`src/rtl/act_loader_pkg.sv`:
```
// Shared sizing and FSM encoding for the activation loader and its buffer stage.
package act_loader_pkg;

    // Geometry shared with the activation buffer stage.
    localparam int AL_IF_WIDTH   = 16;
    localparam int AL_DATA_WIDTH = 8;
    localparam int AL_ADDR_WIDTH = 6;
    localparam int AL_CNT_WIDTH  = 7;

    // Loader FSM encoding.
    localparam logic [1:0] ST_IDLE = 2'd0;
    localparam logic [1:0] ST_LOAD = 2'd1;
    localparam logic [1:0] ST_DONE = 2'd2;

endpackage

```
`src/rtl/lane_nz_detect.sv`:
```
// Per-lane nonzero detection and popcount of the resulting flag word.
// Purely combinational; sits ahead of the loader's write register.
module lane_nz_detect
    import act_loader_pkg::*;
#(
    parameter int IF_WIDTH   = AL_IF_WIDTH,
    parameter int DATA_WIDTH = AL_DATA_WIDTH,
    parameter int CNT_WIDTH  = AL_CNT_WIDTH
) (
    input  logic [IF_WIDTH*DATA_WIDTH-1:0] lane_data,
    output logic [IF_WIDTH-1:0]            nz_flag,
    output logic [CNT_WIDTH-1:0]           nz_cnt
);

    logic [IF_WIDTH-1:0]  flag_s;
    logic [CNT_WIDTH-1:0] cnt_s;

    // Reduce each lane to a nonzero bit and accumulate the count of set flags.
    always_comb begin
        flag_s = '0;
        cnt_s  = '0;
        for (int i = 0; i < IF_WIDTH; i++) begin
            flag_s[i] = |lane_data[i*DATA_WIDTH +: DATA_WIDTH];
            cnt_s     = cnt_s + CNT_WIDTH'(flag_s[i]);
        end
    end

    assign nz_flag = flag_s;
    assign nz_cnt  = cnt_s;

endmodule

```
`src/rtl/act_loader.sv`:
```
// Activation loader: accepts dense rows over valid/ready, writes the per-lane
// nonzero flag word to the flag RAM and only the nonzero lanes to the
// per-column activation buffers, one registered write per accepted row.
module act_loader
    import act_loader_pkg::*;
#(
    parameter int IF_WIDTH   = AL_IF_WIDTH,
    parameter int DATA_WIDTH = AL_DATA_WIDTH,
    parameter int ADDR_WIDTH = AL_ADDR_WIDTH,
    parameter int CNT_WIDTH  = AL_CNT_WIDTH
) (
    input  logic                           clk,
    input  logic                           reset,
    input  logic                           start,
    input  logic [ADDR_WIDTH:0]            cfg_num_rows,
    input  logic                           in_valid,
    output logic                           in_ready,
    input  logic [IF_WIDTH*DATA_WIDTH-1:0] in_data,
    output logic                           wr_req_act_flag,
    output logic [IF_WIDTH-1:0]            wr_data_act_flag,
    output logic [IF_WIDTH-1:0]            wr_req_act,
    output logic [IF_WIDTH*DATA_WIDTH-1:0] wr_data_act,
    output logic [CNT_WIDTH-1:0]           row_nz_num,
    output logic                           busy,
    output logic                           load_done
);

    // Control state.
    logic [1:0]            state_r;
    logic [1:0]            state_nxt_s;
    logic [ADDR_WIDTH:0]   num_rows_r;
    logic [ADDR_WIDTH:0]   num_rows_nxt_s;
    logic [ADDR_WIDTH:0]   row_cnt_r;
    logic [ADDR_WIDTH:0]   row_cnt_nxt_s;
    logic                  in_ready_r;
    logic                  busy_r;
    logic                  load_done_r;
    logic                  hs_s;

    // Write pipeline register.
    logic                           wr_req_flag_r;
    logic [IF_WIDTH-1:0]            wr_flag_r;
    logic [IF_WIDTH-1:0]            wr_req_act_r;
    logic [IF_WIDTH*DATA_WIDTH-1:0] wr_data_r;
    logic [CNT_WIDTH-1:0]           nz_num_r;

    // Combinational detector outputs for the row currently on in_data.
    logic [IF_WIDTH-1:0]  lane_flag_s;
    logic [CNT_WIDTH-1:0] lane_cnt_s;

    lane_nz_detect #(
        .IF_WIDTH   (IF_WIDTH),
        .DATA_WIDTH (DATA_WIDTH),
        .CNT_WIDTH  (CNT_WIDTH)
    ) u_lane_nz_detect (
        .lane_data (in_data),
        .nz_flag   (lane_flag_s),
        .nz_cnt    (lane_cnt_s)
    );

    // in_ready is registered from the next state, so it is only high in LOAD.
    assign hs_s = in_valid & in_ready_r;

    // Next-state, row-count and row-limit logic for the load sequence.
    always_comb begin
        state_nxt_s    = state_r;
        num_rows_nxt_s = num_rows_r;
        row_cnt_nxt_s  = row_cnt_r;
        case (state_r)
            ST_IDLE: begin
                if (start) begin
                    num_rows_nxt_s = cfg_num_rows;
                    row_cnt_nxt_s  = '0;
                    if (cfg_num_rows == '0) begin
                        state_nxt_s = ST_DONE;
                    end else begin
                        state_nxt_s = ST_LOAD;
                    end
                end else begin
                    state_nxt_s = ST_IDLE;
                end
            end
            ST_LOAD: begin
                if (hs_s) begin
                    row_cnt_nxt_s = row_cnt_r + {{ADDR_WIDTH{1'b0}}, 1'b1};
                    // Beat just accepted is the last row when count+1 reaches the limit.
                    if ((row_cnt_r + {{ADDR_WIDTH{1'b0}}, 1'b1}) == num_rows_r) begin
                        state_nxt_s = ST_DONE;
                    end else begin
                        state_nxt_s = ST_LOAD;
                    end
                end else begin
                    state_nxt_s = ST_LOAD;
                end
            end
            ST_DONE: begin
                state_nxt_s = ST_IDLE;
            end
            default: begin
                state_nxt_s = ST_IDLE;
            end
        endcase
    end

    // Control registers; status outputs are derived from the next state so they line up with it.
    always_ff @(posedge clk) begin
        if (reset) begin
            state_r     <= ST_IDLE;
            num_rows_r  <= '0;
            row_cnt_r   <= '0;
            in_ready_r  <= 1'b0;
            busy_r      <= 1'b0;
            load_done_r <= 1'b0;
        end else begin
            state_r     <= state_nxt_s;
            num_rows_r  <= num_rows_nxt_s;
            row_cnt_r   <= row_cnt_nxt_s;
            in_ready_r  <= (state_nxt_s == ST_LOAD);
            busy_r      <= (state_nxt_s != ST_IDLE);
            load_done_r <= (state_nxt_s == ST_DONE);
        end
    end

    // Write stage: strobes follow the handshake; data, flags and count hold between writes.
    always_ff @(posedge clk) begin
        if (reset) begin
            wr_req_flag_r <= 1'b0;
            wr_req_act_r  <= '0;
            wr_flag_r     <= '0;
            wr_data_r     <= '0;
            nz_num_r      <= '0;
        end else begin
            wr_req_flag_r <= hs_s;
            wr_req_act_r  <= hs_s ? lane_flag_s : '0;
            if (hs_s) begin
                wr_flag_r <= lane_flag_s;
                wr_data_r <= in_data;
                nz_num_r  <= lane_cnt_s;
            end
        end
    end

    assign in_ready         = in_ready_r;
    assign busy             = busy_r;
    assign load_done        = load_done_r;
    assign wr_req_act_flag  = wr_req_flag_r;
    assign wr_data_act_flag = wr_flag_r;
    assign wr_req_act       = wr_req_act_r;
    assign wr_data_act      = wr_data_r;
    assign row_nz_num       = nz_num_r;

endmodule
```
`config.mk`:
```
export PLATFORM = ihp-sg13g2
export DESIGN_NAME = act_loader
export DESIGN_NICKNAME = d
export VERILOG_FILES = /design/src/rtl/act_loader_pkg.sv /design/src/rtl/lane_nz_detect.sv /design/src/rtl/act_loader.sv
export SDC_FILE = /design/constraint.sdc
export NUM_CORES = 1
export LEC_CHECK = 0
export BUFFER_PORTS_ARGS = -buffer_cell sg13g2_buf_2
export CAP_MARGIN = 20
export CORE_MARGIN = 22
export CORE_UTILIZATION = 35
export DETAILED_ROUTE_END_ITERATION = 10
export GPL_ROUTABILITY_DRIVEN = 0
export PLACE_DENSITY = 0.63
export SLEW_MARGIN = 25
export SYNTH_ARGS = -nofsm -noshare
export SYNTH_HDL_FRONTEND = slang
export SYNTH_HIERARCHICAL = 1
export SYNTH_SLANG_ARGS = --single-unit
```
`constraint.sdc`:
```
create_clock -name clk -period 5.4 [get_ports clk]
set_input_delay 0.54 -clock clk [delete_from_list [all_inputs] [get_ports clk]]
set_output_delay 0.54 -clock clk [all_outputs]
set_load 0.05 [all_outputs]
```
`ihp-sg13g2_excerpts/config.mk`:
```
# From ihp-sg13g2/config.mk (excerpt)
# The design's config.mk overrides what is set with ?=.
export DONT_USE_CELLS += \
sg13g2_lgcp_1 \
sg13g2_sighold \
sg13g2_slgcp_1 \
sg13g2_dfrbp_2
export CORE_MARGIN ?= 17.5
export PLACE_DENSITY ?= 0.65
export MIN_ROUTING_LAYER    ?= Metal2
export MAX_ROUTING_LAYER    ?= Metal5
```
`ihp-sg13g2_excerpts/tech.lef`:
```
# From ihp-sg13g2/lef/sg13g2_tech.lef (excerpt)
LAYER Metal1
  TYPE ROUTING ;
  DIRECTION HORIZONTAL ;
  PITCH 0.42 ;
  WIDTH 0.16 ;
END Metal1
LAYER Metal2
  TYPE ROUTING ;
  DIRECTION VERTICAL ;
  PITCH 0.48 ;
  WIDTH 0.20 ;
END Metal2
LAYER Metal3
  TYPE ROUTING ;
  DIRECTION HORIZONTAL ;
  PITCH 0.42 ;
  WIDTH 0.20 ;
END Metal3
LAYER Metal4
  TYPE ROUTING ;
  DIRECTION VERTICAL ;
  PITCH 0.48 ;
  WIDTH 0.20 ;
END Metal4
LAYER Metal5
  TYPE ROUTING ;
  DIRECTION HORIZONTAL ;
  PITCH 0.42 ;
  WIDTH 0.20 ;
END Metal5
# From ihp-sg13g2/lef/sg13g2_stdcell.lef (excerpt)
SITE CoreSite
  CLASS CORE ;
  SIZE 0.48 BY 3.78 ;
END CoreSite
```
`ihp-sg13g2_excerpts/setRC.tcl`:
```
# From ihp-sg13g2/setRC.tcl (excerpt)
# Resistance in kohm and capacitance in pF, per um of wire. Final timing uses extracted values instead.
set_layer_rc -layer Metal2 -resistance 2.53519E-03 -capacitance 1.69121E-04
set_layer_rc -layer Metal3 -resistance 1.54329E-03 -capacitance 1.82832E-04
set_layer_rc -layer Metal4 -resistance 6.31424E-04 -capacitance 1.66454E-04
set_layer_rc -layer Metal5 -resistance 6.84051E-04 -capacitance 8.57431E-05
set_wire_rc -signal -resistance 2.07259E-03 -capacitance 1.73072E-04
set_wire_rc -clock -resistance 2.48603E-03 -capacitance 1.44812E-04
```
`ihp-sg13g2_excerpts/cells.lib`:
```
/* An excerpt, not the whole library; the values are those that the flow read. Cells: for some kinds
   of gate, the type with the most total area after synthesis (run 1). Some cells of the worst setup
   path after layout (run 1) are included. Some of that path's arcs have their delay table, with
   only the index points near the path's slews and loads. Of an arc's conditions, only those that
   set its delay on the path are kept. The other tables are samples, cut to their first index
   points. Other cells, attributes and tables are omitted. */
/* ihp-sg13g2/lib/sg13g2_stdcell_typ_1p20V_25C.lib */
library (sg13g2_stdcell_typ_1p20V_25C) {
  delay_model : table_lookup;
  capacitive_load_unit (1,pf);
  leakage_power_unit : "1pW";
  time_unit : "1ns";
  voltage_unit : "1V";
  nom_temperature : 25;
  nom_voltage : 1.2;
  operating_conditions (sg13g2_stdcell_typ_1p20V_25C) {
    process : 1;
    temperature : 25;
    voltage : 1.2;
  }
  power_lut_template (POWER_7x7ds1) {
    variable_1 : input_transition_time;
    variable_2 : total_output_net_capacitance;
  }
  lu_table_template (TIMING_DELAY_7x7ds1) {
    variable_1 : input_net_transition;
    variable_2 : total_output_net_capacitance;
  }
  power_lut_template (passive_POWER_7x1ds1) {
    variable_1 : input_transition_time;
  }
  cell (sg13g2_a21oi_1) {
    area : 9.072;
    cell_leakage_power : 114.477;
    pin (Y) {
      direction : "output";
      function : "!((A1*A2)+B1)";
      timing () {
        related_pin : "A1";
        timing_sense : negative_unate;
        timing_type : combinational;
        cell_fall (TIMING_DELAY_7x7ds1) {
          index_1 ("0.0186, 0.0966");
          index_2 ("0.001, 0.0234");
          values ( \
            "0.0394872, 0.134277", \
            "0.0686326, 0.176287" \
          );
        }
      }
    }
    pin (A1) {
      direction : "input";
      capacitance : 0.00301392;
    }
    pin (A2) {
      direction : "input";
      capacitance : 0.00304949;
    }
    pin (B1) {
      direction : "input";
      capacitance : 0.00287829;
    }
  }
  cell (sg13g2_buf_2) {
    area : 9.072;
    pin (X) {
      direction : "output";
      function : "A";
      timing () {
        related_pin : "A";
        timing_sense : positive_unate;
        timing_type : combinational;
        cell_fall (TIMING_DELAY_7x7ds1) {
          index_1 ("0.0186, 0.0966, 0.174");
          index_2 ("0.001, 0.0468");
          values ( \
            "0.0610477, 0.122568", \
            "0.0973287, 0.160149", \
            "0.121182, 0.185907" \
          );
        }
      }
    }
    pin (A) {
      direction : "input";
      capacitance : 0.00261926;
    }
  }
  cell (sg13g2_dfrbpq_1) {
    area : 48.9888;
    cell_leakage_power : 510.516;
    pin (Q) {
      direction : "output";
      function : "IQ";
    }
    pin (CLK) {
      direction : "input";
      capacitance : 0.00276968;
      internal_power () {
        rise_power (passive_POWER_7x1ds1) {
          index_1 ("0.0186, 0.0966");
          values ( \
            "0.0110468, 0.0106605" \
          );
        }
      }
    }
    pin (D) {
      direction : "input";
      capacitance : 0.00141962;
    }
    pin (RESET_B) {
      direction : "input";
      capacitance : 0.00508666;
    }
    ff (IQ,IQN) {
      clear : "RESET_B'";
      clocked_on : "CLK";
      next_state : "D";
    }
  }
  cell (sg13g2_nand2_1) {
    area : 7.2576;
    cell_leakage_power : 81.2456;
    pin (Y) {
      direction : "output";
      function : "!(A*B)";
      timing () {
        related_pin : "A";
        timing_sense : negative_unate;
        timing_type : combinational;
        cell_rise (TIMING_DELAY_7x7ds1) {
          index_1 ("0.0186, 0.0966");
          index_2 ("0.001, 0.0234");
          values ( \
            "0.022718, 0.0868603", \
            "0.0437056, 0.129513" \
          );
        }
      }
      internal_power () {
        related_pin : "B";
        rise_power (POWER_7x7ds1) {
          index_1 ("0.0186, 0.0966");
          index_2 ("0.001, 0.0234");
          values ( \
            "0.00191815, 0.00206323", \
            "0.00176814, 0.00192937" \
          );
        }
      }
    }
    pin (A) {
      direction : "input";
      capacitance : 0.00288593;
    }
    pin (B) {
      direction : "input";
      capacitance : 0.00297812;
    }
  }
  cell (sg13g2_nor4_2) {
    area : 21.7728;
    pin (Y) {
      direction : "output";
      function : "!(A+B+C+D)";
      timing () {
        related_pin : "A";
        timing_sense : negative_unate;
        timing_type : combinational;
        cell_rise (TIMING_DELAY_7x7ds1) {
          index_1 ("0.0186, 0.0966");
          index_2 ("0.001, 0.0468, 0.078");
          values ( \
            "0.111204, 0.386114, 0.570494", \
            "0.13666, 0.41212, 0.597162" \
          );
        }
      }
    }
    pin (A) {
      direction : "input";
      capacitance : 0.00575888;
    }
    pin (B) {
      direction : "input";
      capacitance : 0.00571716;
    }
    pin (C) {
      direction : "input";
      capacitance : 0.00567206;
    }
    pin (D) {
      direction : "input";
      capacitance : 0.00553397;
    }
  }
  cell (sg13g2_o21ai_1) {
    area : 9.072;
    pin (Y) {
      direction : "output";
      function : "!((A1+A2)*B1)";
      timing () {
        related_pin : "A1";
        timing_sense : negative_unate;
        timing_type : combinational;
        cell_rise (TIMING_DELAY_7x7ds1) {
          index_1 ("0.0186, 0.0966, 0.174, 0.3294");
          index_2 ("0.001, 0.0234, 0.039, 0.0648");
          values ( \
            "0.0668415, 0.223627, 0.330984, 0.508018", \
            "0.0953483, 0.256032, 0.363672, 0.540956", \
            "0.113884, 0.283765, 0.391799, 0.569293", \
            "0.14018, 0.334521, 0.447091, 0.626565" \
          );
        }
      }
    }
    pin (A1) {
      direction : "input";
      capacitance : 0.00337155;
    }
    pin (A2) {
      direction : "input";
      capacitance : 0.0033406;
    }
    pin (B1) {
      direction : "input";
      capacitance : 0.00320963;
    }
  }
  cell (sg13g2_xor2_1) {
    area : 14.5152;
    pin (X) {
      direction : "output";
      function : "(A^B)";
      timing () {
        related_pin : "A";
        timing_sense : positive_unate;
        timing_type : combinational;
        when : "!B";
        cell_rise (TIMING_DELAY_7x7ds1) {
          index_1 ("0.3294, 0.6408");
          index_2 ("0.001, 0.0234, 0.039");
          values ( \
            "0.170334, 0.302101, 0.392365", \
            "0.222817, 0.356297, 0.446345" \
          );
        }
      }
    }
    pin (A) {
      direction : "input";
      capacitance : 0.00574527;
    }
    pin (B) {
      direction : "input";
      capacitance : 0.00513561;
    }
  }
}
```
* Yosys cells after proc, flatten, opt, wreduce, memory -nomap -nowiden
Cells that the tools add are included.
Word-level totals: bits in registers 187, input port bits 139
Operators by class: add/subtract/negate cells 16, eq/ne operators 6, multiplexer cells 8, bitwise gates (word level) 2, reductions and logical operators 23
Operators by type and width (number):
- $reduce_or 8->1 | 16
- $add 7x1->7 | 14
- $mux 7 | 2
- $pmux 7 s2 | 1
- $mux 2 | 4
- $add 7x1->7 const B | 1
- $eq 7x7->1 | 1
- $logic_not 7->1 | 1
- $eq 2x1->1 const B | 2
- $ne 2x2->1 const B | 2
- $pmux 2 s2 | 1
- $reduce_bool 2->1 | 2
- $reduce_and 3->1 | 1
- $add 1x1->2 | 1
- $eq 2x2->1 const B | 1
- $logic_not 2->1 | 1
- $reduce_and 2->1 | 1
- $reduce_or 2->1 | 1
- $and 1x1->1 | 1
- $not 1->1 | 1

* Longest topological paths before layout
Gate-level depths: netlist (run 1).
depth in word-level cells 16, mapped depth 13, gate-level depth less buffers 13

* Cells and area by module
The synthesis (run 1) kept the hierarchy.
Modules (own cells, without submodules):
- act_loader | sequential area each 9062.9 um^2, cells each 809, area each 14192.2 um^2, times used 1
- lane_nz_detect | sequential area each 0.0 um^2, cells each 145, area each 1600.1 um^2, times used 1

* Worst setup path after synthesis (run 1)
No wires, ideal clock.
kind input-to-reg, start input in_data[10], end register nz_num_r[3], in the netlist row_nz_num[3], buffers on the path 0, stages on the path 13, setup slack 3.146 ns, data arrival time 2.128 ns, data required time 5.274 ns, cell sequence nor4_2 > nand2_2 > o21ai_1 > xor2_1 > xor2_1 > nand4_1 > nand4_1 > xor2_1 > a21oi_1 > a21oi_2 > mux2_1 > nand2_1 > a21oi_1
Between the ends: cells in the longest elaborated chain, start to end 16
Ends and longest elaborated chain:
- start: declaration | line act_loader.sv:18 | input logic [IF_WIDTH*DATA_WIDTH-1:0] in_data,
- $reduce_or 8->1 | line lane_nz_detect.sv:23 | flag_s[i] = |lane_data[i*DATA_WIDTH +: DATA_WIDTH];
- via lane_flag_s[1] | line act_loader.sv:48 | logic [IF_WIDTH-1:0] lane_flag_s;
- $add 1x1->2 | line lane_nz_detect.sv:24 | cnt_s = cnt_s + CNT_WIDTH'(flag_s[i]);
- $add 7x1->7 (14 in series) | line lane_nz_detect.sv:24
- via lane_cnt_s[3] | line act_loader.sv:49 | logic [CNT_WIDTH-1:0] lane_cnt_s;
- end signal: assignment | line act_loader.sv:138 | nz_num_r <= lane_cnt_s;
- end: declaration | line act_loader.sv:45 | logic [CNT_WIDTH-1:0] nz_num_r;
The timed path passes the listed nets, and every way through them passes these cells. A chain may end at the register's enable or synchronous reset.

* Final worst setup path (run 1)
Same ends and word-level chain as after synthesis.

* Use of the excerpt's cells after synthesis (run 1)
Cells by type:
- dfrbpq_1 | number 185, area 9062.9 um^2
- nand2_1 | number 345, area 2503.9 um^2
- a21oi_1 | number 176, area 1596.7 um^2
- nor4_2 | number 11, area 239.5 um^2
- o21ai_1 | number 15, area 136.1 um^2
- xor2_1 | number 9, area 130.6 um^2
- buf_2 | number 4, area 36.3 um^2
- types not in the excerpt (27) | number 209, area 2086.4 um^2
- total | number 954, area 15792.4 um^2

* Slew, load and delay along the final worst setup path (run 1)
Loads are pin plus wire capacitance. Wire resistance can move a delay away from a plain table lookup.
Launch: kind input-to-reg, arrival at the input port 0.5400 ns
Arcs:
- buf_2 | timing arc A -> X, edge in and out fall -> fall, wire delay to the input 0.0000 ns, input transition 0.0001 ns, output load 0.0097 pF, cell delay 0.0640 ns
- nor4_2 | timing arc A -> Y, edge in and out fall -> rise, wire delay to the input 0.0000 ns, input transition 0.0268 ns, output load 0.0223 pF, cell delay 0.2416 ns
- nand2_2 | timing arc B -> Y, edge in and out rise -> fall, wire delay to the input 0.0006 ns, input transition 0.2370 ns, output load 0.0338 pF, cell delay 0.1812 ns
- o21ai_1 | timing arc A1 -> Y, edge in and out fall -> rise, wire delay to the input 0.0004 ns, input transition 0.1451 ns, output load 0.0335 pF, cell delay 0.3422 ns
- xor2_1 | timing arc A -> X, edge in and out rise -> rise, wire delay to the input 0.0013 ns, input transition 0.3530 ns, output load 0.0130 pF, cell delay 0.2450 ns
- xor2_1 | timing arc B -> X, edge in and out rise -> rise, wire delay to the input 0.0001 ns, input transition 0.1622 ns, output load 0.0089 pF, cell delay 0.1705 ns
- nand4_1 | timing arc B -> Y, edge in and out rise -> fall, wire delay to the input 0.0001 ns, input transition 0.1076 ns, output load 0.0080 pF, cell delay 0.1576 ns
- nand4_1 | timing arc D -> Y, edge in and out fall -> rise, wire delay to the input 0.0001 ns, input transition 0.1261 ns, output load 0.0072 pF, cell delay 0.0980 ns
- xor2_1 | timing arc B -> X, edge in and out rise -> rise, wire delay to the input 0.0001 ns, input transition 0.0710 ns, output load 0.0171 pF, cell delay 0.1894 ns
- a21oi_1 | timing arc B1 -> Y, edge in and out rise -> fall, wire delay to the input 0.0001 ns, input transition 0.1647 ns, output load 0.0080 pF, cell delay 0.0843 ns
- a21oi_2 | timing arc B1 -> Y, edge in and out fall -> rise, wire delay to the input 0.0001 ns, input transition 0.0722 ns, output load 0.0171 pF, cell delay 0.1083 ns
- mux2_1 | timing arc S -> X, edge in and out rise -> fall, wire delay to the input 0.0001 ns, input transition 0.0987 ns, output load 0.0040 pF, cell delay 0.1813 ns
- nand2_1 | timing arc A -> Y, edge in and out fall -> rise, wire delay to the input 0.0000 ns, input transition 0.0382 ns, output load 0.0042 pF, cell delay 0.0381 ns
- a21oi_1 | timing arc A1 -> Y, edge in and out rise -> fall, wire delay to the input 0.0000 ns, input transition 0.0490 ns, output load 0.0033 pF, cell delay 0.0613 ns
At the end point: data arrival time 2.7061 ns, data required time 5.6567 ns, setup slack 2.9506 ns

==> results.cfg, run 1 <==
[critical_path]
crit_slowest_cell = o21ai_1
cp-endpoint = row_nz_num[3]
cp_max_fo = 6
cp_slowest_stage_delay_ns = 0.34
crit_start = in_data[10]
start_kind = input port
crit_top_cell = xor2_1
path_cells = buf_2, nor4_2, nand2_2, o21ai_1, xor2_1, xor2_1, nand4_1, nand4_1, xor2_1, a21oi_1, a21oi_2, mux2_1, nand2_1, a21oi_1
reg2reg_depth = 9
r2r_start = state_r[0]
arrival_ns = 2.71
reg2reg_slack_ns = 3.47
critical_path_class = in2reg
critPathRequiredTime_ns = 5.66
reg2reg_to = wr_data_act[72]
end_kind = register

[sta]
fanout_violations = 1
setup_tns_ns = 0
rsz0062_at_grt = no
slew_violations = 0
timing.slew.headroom_pct = 85.1
worst_slew_pin_slew_ns = 0.373
layout_worst_path_cycle_share_pct = 45.4
setup_viol = 0
report.final.hold_viol_count = 0
clock_skew_ns = 0.0136
period_minus_slack_ns = 2.45
fmax_ghz = 0.408

[run_status]
violations = fanout limit
status = finished, violations left

[floorplan]
dieHeight_um = 256
floorplan.io_pins = 310
nWellTaps = 0
num_rows = 56
core-area_mm2 = 0.0449
start_util_pct = 35.2
die_area_mm2 = 0.0658
die_w_um = 256

[logic_synthesis]
synth-seq-cells = 185
synth_comb_area_leader = simple AND/OR/NAND/NOR gates
synth.avg_cell_area_um2 = 16.6
syn-cell-area_mm2 = 0.0158
synth-simple-area-share_pct = 24.3
synth-warning-count = 4
yosys-top-cells-area = dfrbpq_1, nand2_1, a21oi_1, buf_1, xnor2_1
synth.distinct_cells = 34
synth_compound_area_share_pct = 11.8
syn_inst = 954
synth_xor_area_share_pct = 2.57
yosysSeqAreaShare_pct = 57.4
ys.flop_type = dfrbpq_1
yosys.area.top_type = dfrbpq_1
synthMuxAreaShare_pct = 0.460
synth.top_cell.area_share_pct = 57.4

[cells_and_area]
layout_common_cells = nand2_1, buf_2, dfrbpq_1, tiehi, a21oi_1
design_area_mm2 = 0.0215
fin_cells = 1523
drive_above_1_share_pct = 24.8
syn2layout_area_growth_pct = 36.4
fin_nets = 1657
final_common_cell = nand2_1
antenna_cells = 0

[power]
leakage_nw = 1570
cellPowerDensity_mw_per_mm2 = 169
power_w = 0.00364
ir_drop_mv = 4.24

[place]
hpwl_um = 33800
io_buffers = 309
dp_cells = 1467
place_area_mm2 = 0.0200

[drt]
drt-pass1-iter-count = 4
drcViolationCount = 0
postRouteAntennaNets = 0
drt_iter0_drc = 265
vias = 7847
via_per_inst = 5.15
routedWlPerCell_um = 26.8
routed_wl_um = 40900

[clock_tree]
cts.reportedPaths.clkPinSlew_ns = 0.03
clk_latency_ns = 0.38
cts_resized = 0
cts_tree = done
numClockSinks = 185
numCtsBuffers = 49
hold_buffers = 0
h-tree-depth = 5
root_buffer = buf_8
clk_path_buf_depth = 3
cts_setup_buffers = 0

[global_routing]
grt_max_degree = 17
track_usage_pct = 8.15
grt_pass1_wl_um = 60500
grt_overflow_total = 0
antenna_found_initial = 0
grt_pass1_vias = 8445

[worst_hold_path]
hold_path_class = reg2reg

[run]
cap_violations = 0
## critical path, delay by kind of cell
family | cells | cell delay, ns
and+or+nand+nor | 5 | 0.72
xor gates and xnor gates | 3 | 0.60
AOI/OAI and AO/OA | 4 | 0.59
muxes | 1 | 0.18
buffers and inverters | 1 | 0.06
## synth_stat cells, types with 3 or more instances
| cell type | instances |
|---|---|
| a21oi_1 | 176 |
| xnor2_1 | 19 |
| nand2b_1 | 5 |
| buf_8 | 4 |
| buf_2 | 4 |
| nand4_1 | 10 |
| nor4_2 | 11 |
| a21o_1 | 3 |
| nand3_1 | 6 |
| nand2_1 | 345 |
| nor4_1 | 23 |
| dfrbpq_1 | 185 |
| o21ai_1 | 15 |
| xor2_1 | 9 |
| and2_1 | 24 |
| nor3_1 | 8 |
| or2_2 | 3 |
| or3_1 | 3 |
| inv_1 | 6 |
| a22oi_1 | 4 |
| nand3b_1 | 3 |
| buf_1 | 53 |
| nor2b_1 | 5 |
| mux2_1 | 4 |
| nor2_1 | 13 |
## routing by layer
layer	global-route usage, %	vias up	share of wire [%]	routed length, um
Metal2	20.5	3495	54	22100
Metal5	0	-	0	0
Metal1	-	4268	-	-
Metal3	12.9	84	44	18100
Metal4	0	0	1.6	643
## through the flow
| stage | hold WS (ns) | utilization (%) | setup WS (ns) |
|---|---|---|---|
| after global placement | 0.286 | 44.5 | 2.62 |
| after floorplan | 0.286 | - | 3.15 |
| after global routing | 0.267 | 48.0 | 2.78 |
| after CTS | 0.297 | 48.0 | 2.95 |
| after detailed placement | 0.289 | 44.5 | 2.58 |
| final | 0.295 | 48.0 | 2.95 |
## area by class of cell
class	count	area [um2]
flip-flops and latches	185	9060
repair buffers	389	3380
clock inverters	7	38.1
multi-input cells	700	6170
inverters	6	32.7
clock buffers	49	1500
fillers	2710	23400
tie cells	187	1360
## sequential cells by signal, summed over array words and instances, names as in the netlist
register,flops
row_nz_num,7
wr_req_act_flag,1
num_rows_r,7
wr_data_act_flag,16
state_r,2
row_cnt_r,7
wr_data_act,128
wr_req_act,16
busy,1
## cells by family (layout without fill, tap and decap cells)
logic type	count (synthesis)	in the layout
compound gates	201	201
xor+xnor	28	28
buf+inv	67	451
flops	185	185
mux	4	4
other cells	2	187
simple gates	467	467
## worst min-delay path by stage
stage | cells after the start | endpoint | start
after CTS | 2 | wr_data_act[106] | wr_data_act[106]
after global placement | 2 | wr_data_act[31] | wr_data_act[31]
final | 2 | wr_data_act[12] | wr_data_act[12]
after floorplan | 2 | num_rows_r[1] | num_rows_r[1]
after global routing | 3 | wr_data_act[26] | in_data[26]
after detailed placement | 2 | wr_data_act[20] | wr_data_act[20]
## report_power, final
group	switching (W)	internal [W]
sequential	0.0000223	0.00194
combinational	0.000240	0.000102
clock	0.000449	0.000884
No activity file was read; power rests on OpenSTA's default activity.
==> run 2: changes to the inputs <==
--- a/config.mk
+++ b/config.mk
@@ -11,7 +11,7 @@
 export CORE_UTILIZATION = 35
 export DETAILED_ROUTE_END_ITERATION = 10
 export GPL_ROUTABILITY_DRIVEN = 0
-export PLACE_DENSITY = 0.63
+export PLACE_DENSITY = 0.65
 export SLEW_MARGIN = 25
 export SYNTH_ARGS = -nofsm -noshare
 export SYNTH_HDL_FRONTEND = slang
==> constraint.sdc (replaced) <==
create_clock -name clk -period 2.22 [get_ports clk]
set_input_delay 0.222 -clock clk [delete_from_list [all_inputs] [get_ports clk]]
set_output_delay 0.222 -clock clk [all_outputs]
set_load 0.05 [all_outputs]
==> results.cfg, run 2 (synthesized netlist as in run 1, its figures left out) <==
[critical_path]
critPathRequiredTime_ns = 2.46
end_kind = register
reg2reg_slack_ns = 0.81
start_kind = input port
cp_max_fo = 6
r2r_start = state_r[0]
reg2reg_to = wr_data_act[48]
critical_path_class = in2reg
reg2reg_depth = 7
arrival_ns = 2.40

[run]
cap_violations = 0

[cells_and_area]
drive_above_1_share_pct = 24.4
fillCellCount = 2625
syn2layout_area_growth_pct = 45.8
final_common_cell = nand2_1
largest_reg_flops = 128
layout_common_cells = nand2_1, buf_2, dfrbpq_1, tiehi, a21oi_1
antenna_cells = 0
fin_nets = 1770
design_area_mm2 = 0.0230

[sta]
fanout_violations = 1
slew_violations = 0
fmax_ghz = 0.464
hold_slack_ns = 0.0308
period_minus_slack_ns = 2.15
setup_viol = 0
clock_skew_ns = 0.0130
timing.slew.headroom_pct = 84.9
layout_worst_path_cycle_share_pct = 97.0
report.final.hold_viol_count = 0
worst_slew_pin_slew_ns = 0.379

[power]
p_sw_w = 0.00176
switching_share_pct = 19.7
ir_drop_mv = 7.82
cellPowerDensity_mw_per_mm2 = 388
internal_power_w = 0.00719
seq_power_share_pct = 53.4
combPwrFrac_pct = 10.3
leakage_nw = 1500
clkPwrFrac_pct = 36.3

[global_routing]
antenna_found_initial = 0
grt_pass1_vias = 8628
grt_overflow_total = 0
track_usage_pct = 8.45
grt_pass1_wl_um = 62800
grt_max_degree = 17

[clock_tree]
root_buffer = buf_8
clk_latency_ns = 0.38
clk_path_buf_depth = 3
h-tree-depth = 5
numCtsBuffers = 49
numClockSinks = 185
cts.reportedPaths.clkPinSlew_ns = 0.03
cts_tree = done

[drt]
routed_wl_um = 43800
routedWlPerCell_um = 26.7
via_per_inst = 5.25
drt_iter0_drc = 397
drcViolationCount = 0
postRouteAntennaNets = 0
vias = 8588
drt-pass1-iter-count = 4

[run_status]
status = finished, violations left
violations = fanout limit

[floorplan]
die_area_mm2 = 0.0658
die_w_um = 256
core-area_mm2 = 0.0449
floorplan.io_pins = 310
dieHeight_um = 256
start_util_pct = 35.2
num_rows = 56
nWellTaps = 0

[place]
place_area_mm2 = 0.0204
io_buffers = 309
hpwl_um = 35000

[worst_hold_path]
worstHoldStart = in_data[34]
hold_end = wr_data_act[34]
hold_path_class = in2reg
hold_depth = 3
run 2: cell count changes in the layout (fill, tap and decap cells not counted), sizes merged:
| cell | delta |
|---|---|
| dlygate4sd2 | +1 |
| dlygate4sd3 | +59 |
| buf | +53 |
run 2: area by class of cell:
type | count | area [um2] | share of cell area (%)
Multi-Input combinational cell | 700 | 6210 | 26.9
Timing Repair Buffer | 502 | 4830 | 21.0
Clock buffer | 49 | 1500 | 6.53
Clock inverter | 7 | 38.1 | 0.165
Inverter | 6 | 32.7 | 0.142
Sequential cell | 185 | 9060 | 39.4
Tie cell | 187 | 1360 | 5.89
run 2: power by group through the flow:
stage	clock [W]	combinational (W)	sequential (W)
3_3_place_gp	0	0.000845	0.00481
4_1_cts	0.00331	0.000867	0.00478
5_1_grt	0.00345	0.000995	0.00479
6_report	0.00325	0.000917	0.00478
3_5_place_dp	0	0.000850	0.00482
2_1_floorplan	0	0.000262	0.00505
run 2: per-layer routing:
| metal | part of all wire, % | up-vias | wire (um) | track usage [%] |
|---|---|---|---|---|
| Metal5 | 0 | - | 0 | 0 |
| Metal4 | 2.7 | 0 | 1190 | 0.0865 |
| Metal3 | 43 | 176 | 18700 | 13.1 |
| Metal2 | 54 | 3916 | 23800 | 21.6 |
| Metal1 | - | 4496 | - | - |
run 2: what timing repair did:
action | CTS | global route
hold endpoints to repair | 13 | 47
endpoints found under the setup margin | 0 | 4
gates resized for setup | 0 | 11
setup buffers | 0 | 13
hold buffers | 13 | 47
run 2: worst max-delay path: stages:
cell and delay (ns):
dlygate4sd3_1 0.37, buf_2 0.09, nor4_2 0.16, nand2_2 0.09, buf_8 0.10, xnor2_1 0.12
xnor2_1 0.13, a21o_1 0.13, nand4_1 0.18, nand4_1 0.11, xor2_1 0.21, nand2_2 0.09
a21oi_2 0.11, mux2_1 0.18, nand2_1 0.04, a21oi_1 0.06
run 2: worst max path at each step:
| stage | startpoint | endpoint | slack, ns |
|---|---|---|---|
| floorplan | in_data[10] | row_nz_num[3] | 0.28 |
| global placement | in_data[22] | row_nz_num[3] | 0.01 |
| detailed placement | in_data[2] | row_nz_num[3] | -0.04 |
| CTS | in_data[70] | row_nz_num[3] | 0.03 |
| global route | in_data[55] | row_nz_num[3] | -0.05 |
| finish | in_data[55] | row_nz_num[3] | 0.07 |
run 2: stage by stage:
stage | utilization, % | worst slack [ns] | setup TNS (ns) | total power (W) | cells
3_3_place_gp | 45.3 | 0.0148 | 0 | 0.00566 | 1508
2_1_floorplan | - | 0.284 | 0 | 0.00531 | 1139
5_1_grt | 51.3 | -0.0493 | -0.109 | 0.00923 | 1636
6_report | 51.3 | 0.0660 | 0 | 0.00895 | 1636
4_1_cts | 49.2 | 0.0334 | 0 | 0.00895 | 1577
3_5_place_dp | 45.3 | -0.0358 | -0.0402 | 0.00567 | 1508
